### src/rtl/mem_port_arbiter.sv
// mem_port_arbiter
// Shares the single start/done port of the coprocessor matrix memory between
// the core sequencer and the host port. One transaction is in flight at a
// time; ties are broken round robin against the last owner. A watchdog aborts
// transactions whose memory never answers, and also bounds the wait for the
// memory to drop done after a transaction.

module mem_port_arbiter #(
    parameter int AW      = 8,
    parameter int DW      = 16,
    parameter int TIMEOUT = 255
) (
    input  logic          clk,
    input  logic          reset,

    input  logic          c_req,
    input  logic          c_wr,
    input  logic [AW-1:0] c_addr,
    input  logic [DW-1:0] c_wdata,
    output logic          c_ack,
    output logic          c_err,

    input  logic          h_req,
    input  logic          h_wr,
    input  logic [AW-1:0] h_addr,
    input  logic [DW-1:0] h_wdata,
    output logic          h_ack,
    output logic          h_err,

    output logic [DW-1:0] rdata,

    output logic          mem_start,
    output logic          mem_wr,
    output logic [AW-1:0] mem_addr,
    output logic [DW-1:0] mem_wdata,
    input  logic [DW-1:0] mem_rdata,
    input  logic          mem_done,

    output logic          busy,
    output logic          owner
);

    // Watchdog width covers 0..TIMEOUT; the abort fires on the cycle whose
    // increment would make the count equal TIMEOUT.
    localparam int            CW      = $clog2(TIMEOUT + 1);
    localparam logic [CW-1:0] WD_LAST = CW'(TIMEOUT - 1);
    localparam logic [CW-1:0] WD_ONE  = CW'(1);
    localparam logic [CW-1:0] WD_ZERO = CW'(0);

    typedef enum logic [1:0] {
        ST_IDLE    = 2'd0,
        ST_ISSUE   = 2'd1,
        ST_RELEASE = 2'd2
    } state_t;

    state_t        state_r, state_s;
    logic [CW-1:0] wd_r, wd_s;

    logic          mem_start_r, mem_start_s;
    logic          mem_wr_r, mem_wr_s;
    logic [AW-1:0] mem_addr_r, mem_addr_s;
    logic [DW-1:0] mem_wdata_r, mem_wdata_s;
    logic [DW-1:0] rdata_r, rdata_s;
    logic          owner_r, owner_s;
    logic          busy_r, busy_s;
    logic          c_ack_r, c_ack_s;
    logic          c_err_r, c_err_s;
    logic          h_ack_r, h_ack_s;
    logic          h_err_r, h_err_s;

    // Core wins when it is the only requester, or on a tie when the host
    // held the port last.
    logic          grant_core_s;
    logic          grant_host_s;

    // Round-robin grant decision, evaluated only while idle.
    always_comb begin
        grant_core_s = 1'b0;
        grant_host_s = 1'b0;
        if (state_r == ST_IDLE) begin
            if (c_req && (!h_req || owner_r)) begin
                grant_core_s = 1'b1;
            end else if (h_req) begin
                grant_host_s = 1'b1;
            end else begin
                grant_core_s = 1'b0;
                grant_host_s = 1'b0;
            end
        end else begin
            grant_core_s = 1'b0;
            grant_host_s = 1'b0;
        end
    end

    // Next-state and next-output logic for the IDLE/ISSUE/RELEASE sequence.
    always_comb begin
        state_s     = state_r;
        wd_s        = wd_r;
        mem_start_s = mem_start_r;
        mem_wr_s    = mem_wr_r;
        mem_addr_s  = mem_addr_r;
        mem_wdata_s = mem_wdata_r;
        rdata_s     = rdata_r;
        owner_s     = owner_r;
        c_ack_s     = 1'b0;
        c_err_s     = 1'b0;
        h_ack_s     = 1'b0;
        h_err_s     = 1'b0;

        case (state_r)
            ST_IDLE: begin
                if (grant_core_s) begin
                    mem_wr_s    = c_wr;
                    mem_addr_s  = c_addr;
                    mem_wdata_s = c_wdata;
                    owner_s     = 1'b0;
                    mem_start_s = 1'b1;
                    wd_s        = WD_ZERO;
                    state_s     = ST_ISSUE;
                end else if (grant_host_s) begin
                    mem_wr_s    = h_wr;
                    mem_addr_s  = h_addr;
                    mem_wdata_s = h_wdata;
                    owner_s     = 1'b1;
                    mem_start_s = 1'b1;
                    wd_s        = WD_ZERO;
                    state_s     = ST_ISSUE;
                end else begin
                    state_s = ST_IDLE;
                end
            end

            ST_ISSUE: begin
                // A done level already present on entry counts as completion.
                if (mem_done) begin
                    if (!mem_wr_r) begin
                        rdata_s = mem_rdata;
                    end else begin
                        rdata_s = rdata_r;
                    end
                    if (owner_r) begin
                        h_ack_s = 1'b1;
                    end else begin
                        c_ack_s = 1'b1;
                    end
                    mem_start_s = 1'b0;
                    wd_s        = WD_ZERO;
                    state_s     = ST_RELEASE;
                end else if (wd_r >= WD_LAST) begin
                    if (owner_r) begin
                        h_err_s = 1'b1;
                    end else begin
                        c_err_s = 1'b1;
                    end
                    mem_start_s = 1'b0;
                    wd_s        = WD_ZERO;
                    state_s     = ST_RELEASE;
                end else begin
                    wd_s = wd_r + WD_ONE;
                end
            end

            ST_RELEASE: begin
                // Hold off the next grant until the memory has dropped done,
                // so a stale done never completes the following transaction.
                if (!mem_done) begin
                    state_s = ST_IDLE;
                end else if (wd_r >= WD_LAST) begin
                    state_s = ST_IDLE;
                end else begin
                    wd_s = wd_r + WD_ONE;
                end
            end

            default: begin
                state_s     = ST_IDLE;
                mem_start_s = 1'b0;
                wd_s        = WD_ZERO;
            end
        endcase

        busy_s = (state_s != ST_IDLE);
    end

    // State, watchdog and registered outputs with synchronous reset.
    always_ff @(posedge clk) begin
        if (reset) begin
            state_r     <= ST_IDLE;
            wd_r        <= WD_ZERO;
            mem_start_r <= 1'b0;
            mem_wr_r    <= 1'b0;
            mem_addr_r  <= {AW{1'b0}};
            mem_wdata_r <= {DW{1'b0}};
            rdata_r     <= {DW{1'b0}};
            owner_r     <= 1'b1;
            busy_r      <= 1'b0;
            c_ack_r     <= 1'b0;
            c_err_r     <= 1'b0;
            h_ack_r     <= 1'b0;
            h_err_r     <= 1'b0;
        end else begin
            state_r     <= state_s;
            wd_r        <= wd_s;
            mem_start_r <= mem_start_s;
            mem_wr_r    <= mem_wr_s;
            mem_addr_r  <= mem_addr_s;
            mem_wdata_r <= mem_wdata_s;
            rdata_r     <= rdata_s;
            owner_r     <= owner_s;
            busy_r      <= busy_s;
            c_ack_r     <= c_ack_s;
            c_err_r     <= c_err_s;
            h_ack_r     <= h_ack_s;
            h_err_r     <= h_err_s;
        end
    end

    assign mem_start = mem_start_r;
    assign mem_wr    = mem_wr_r;
    assign mem_addr  = mem_addr_r;
    assign mem_wdata = mem_wdata_r;
    assign rdata     = rdata_r;
    assign owner     = owner_r;
    assign busy      = busy_r;
    assign c_ack     = c_ack_r;
    assign c_err     = c_err_r;
    assign h_ack     = h_ack_r;
    assign h_err     = h_err_r;

endmodule

### config.mk
export PLATFORM = ihp-sg13g2
export DESIGN_NAME = mem_port_arbiter
export DESIGN_NICKNAME = d
export VERILOG_FILES = /design/src/rtl/mem_port_arbiter.sv
export SDC_FILE = /design/constraint.sdc
export NUM_CORES = 1
export LEC_CHECK = 0
export CELL_PAD_IN_SITES_DETAIL_PLACEMENT = 0
export CELL_PAD_IN_SITES_GLOBAL_PLACEMENT = 1
export CORE_ASPECT_RATIO = 0.75
export CORE_MARGIN = 20
export CORE_UTILIZATION = 35
export CTS_BUF_LIST = sg13g2_buf_4
export DETAILED_ROUTE_END_ITERATION = 8
export DONT_BUFFER_PORTS = 1
export GPL_ROUTABILITY_DRIVEN = 1
export GPL_TIMING_DRIVEN = 0
export PLACE_DENSITY_LB_ADDON = 0.12
export SLEW_MARGIN = 5
export SYNTH_ARGS = -nofsm -noshare
export SYNTH_HDL_FRONTEND = slang
export SYNTH_SLANG_ARGS = --single-unit
### constraint.sdc
create_clock -name clk -period 1.1 [get_ports clk]
set_clock_uncertainty 0.1 [all_clocks]
set_input_delay 0.055 -clock clk [delete_from_list [all_inputs] [get_ports clk]]
set_output_delay 0.055 -clock clk [all_outputs]
set_load 0.1 [all_outputs]
==> out/metrics.yaml <==
status: "finished, violations left"
violations: "fanout limit, setup timing"
ys.warnings.count: 1
vias_per_cell: 5.09
cts-root-buf: "buf_4"
synthesis.area_um2: 5270
final_core_util_pct: 54.6
grt_max_degree: 17
hold_depth: 6
cts_made_buffers: 17
wl_per_cell_um: 26.4
setup_ws_ps: -171
hold_viol: 0
rsz0062_at_grt: "yes"
hpwlAfterDp_um: 9540
setup_viol: 33
yosys-top-cells-area: "dfrbpq_1, mux2_1, nor2_1, nand2_1, nor3_1"
drv_fanout: 1
fin_setup_tns_ps: -3610
cts.path.max_buffers: 2
leakage_nw: 469
grt_pass1_wl_um: 19400
path_clk_slew_ps: 40
wl_metal2_um: 7180
layout_common_cells: "dlygate4sd3_1, tiehi, dfrbpq_1"
die_x_um: 182
cts_tree: "built"
ys_ff_latch: 58
cp-end-kind: "register"
dr_wl_metal3_um: 5900
ctsHtreeMaxLevel: 4
syn_avg_cell_area_um2: 17.4
cpPeakStageDelay_ps: 330
worstReg2RegStart: "owner$_SDFFE_PP1P_"
cp-start-kind: "register"
drcViolationCount: 0
overflow: 0
vias: 2536
ant_nets: 0
power_density_nw_per_um2: 696
netlist.area_leader.share_pct: 53.9
core-area_um2: 14400
critical_path_required_ps: 1150
layout_commonest_cell: "dlygate4sd3_1"
reg2reg_depth: 7
drive_above_1_share_pct: 21.5
num_rows: 27
whs_ps: 64.8
tapCellCount: 0
hp-class: "input pin to register"
syn_inst: 304
totalWireLength_um: 13200
routabilityCongestion: 0.551
slew_headroom_pct: 81.5
num-nets-final: 557
fin_area_um2: 7860
ir_drop_v: 0.00754
min-delay-start: "mem_done"
crit_slowest_cell: "dfrbpq_2"
cts_num_sinks: 58
maxSlewViolCount: 0
drtIter0Drc: 111
max_cap_viol_count: 0
io_pins: 119
finalCritPeriodShare_pct: 116
critPathKind: "register to register"
synth_top_area_cell: "dfrbpq_1"
clock_latency_ps: 270
initial_core_util_pct: 36.6
total_power_mw: 5.47
grt_usage_pct: 6.59
port_buffers: 0
die_h_um: 146
path_cells: "o21ai_1 > buf_4 > buf_1 > buf_8 > mux2_1 > nor2_1 > nor3_1"
crit_fanout: 6
timing.final.crit_period_ps: 1270
max_freq_mhz: 787
ys_seq_area_share_pct: 53.9
place_area_um2: 5800
insertedDiodeCount: 0
area_growth_pct: 49.1
first_global_vias: 2652
antenna_found_initial: 0
dr.pass1.iters: 4
dieArea_um2: 26600
tightest_slew_ps: 463
wl_metal4_um: 91
ys_types: 29
startpoint: "owner$_SDFFE_PP1P_"
arrival_ps: 1320
[synth_stat cells (all sizes together)]
| cell type | count |
|---|---|
| o21ai | 9 |
| inv | 7 |
| nand2b | 1 |
| mux2 | 26 |
| dfrbpq | 58 |
| nand3 | 1 |
| nor3 | 32 |
| tiehi | 1 |
| nand2 | 40 |
| xnor2 | 1 |
| or2 | 2 |
| nor2 | 61 |
| a21oi | 28 |
| buf | 18 |
| or3 | 3 |
| a221oi | 1 |
| and2 | 6 |
| and4 | 5 |
| nor4 | 2 |
| and3 | 1 |
| nand3b | 1 |
[per-stage QoR]
step	std cells	setup slack, ps
floorplan	361	-41.2
global placement	361	-144
detailed placement	376	-435
CTS	481	-147
global route	498	-196
finish	498	-171
[cells by family (layout without fill, tap and decap cells)]
family	count (synthesis)	count (layout)	synth area share [%]
XOR/XNOR	1	1	0.275
AND/OR/NAND/NOR	155	155	24.7
other	1	58	0.138
multiplexers	26	26	8.94
AO/OA/AOI/OAI	38	38	6.85
buffers and inverters	25	162	5.23
flip-flops	58	58	53.9
[what timing repair did]
item / 4_1_cts / 5_1_grt
setup buffers: 8 / 15
endpoints found under the setup margin: 46 / 54
resized for setup: 33 / 53
hold buffers: 66 / 2
hold endpoints to repair: 52 / 1
pin swaps: 14 / 22
[layer usage]
layer | vias to the layer above | part of all wire (%) | global-route usage, %
Metal1 | 1393 | - | -
Metal2 | 1128 | 54 | 15.9
Metal3 | 15 | 45 | 11.0
Metal4 | 0 | 0.69 | 0
Metal5 | - | 0 | 0
[critical path, delay by kind of cell (launching register included)]
family	cells	cell delay, ps
buf+inv	3	300
compound gates	1	150
mux	1	160
flops	1	330
simple gates	2	100
[flip-flops by register name (all words and copies together) (netlist names)]
signal / count
rdata: 16
mem_addr: 8
mem_wdata: 16
c_err: 1
mem_start: 1
busy: 1
c_ack: 1
h_ack: 1
mem_wr: 1
owner: 1
h_err: 1
wd_r: 8
state_r: 2
[path summary, 6_finish.rpt]
check	end	slack [ps]
worst max register to register	mem_wdata[8]$_SDFFE_PP0P_	-170
worst min-delay path	wd_r[0]$_SDFFE_PP0P_	60
worst max-delay path	mem_wdata[8]$_SDFFE_PP0P_	-170
worst min register to register	wd_r[4]$_SDFFE_PP0P_	200
[report_power, final]
group	switching, mW	internal, mW	total [mW]
clock	0.544	0.599	1.14
combinational	0.311	0.410	0.721
sequential	0.569	3.04	3.61
total	1.42	4.05	5.47
[area by class of cell]
cell class / instances / area (µm²)
fill: 788 / 6540
sequential: 58 / 2860
multi-input combinational: 220 / 2340
timing repair buffer: 106 / 1590
tie: 58 / 421
buffer: 18 / 283
clock buffer: 17 / 247
clock inverter: 14 / 76.2
inverter: 7 / 38.1
No activity file was read; power rests on OpenSTA's default activity.
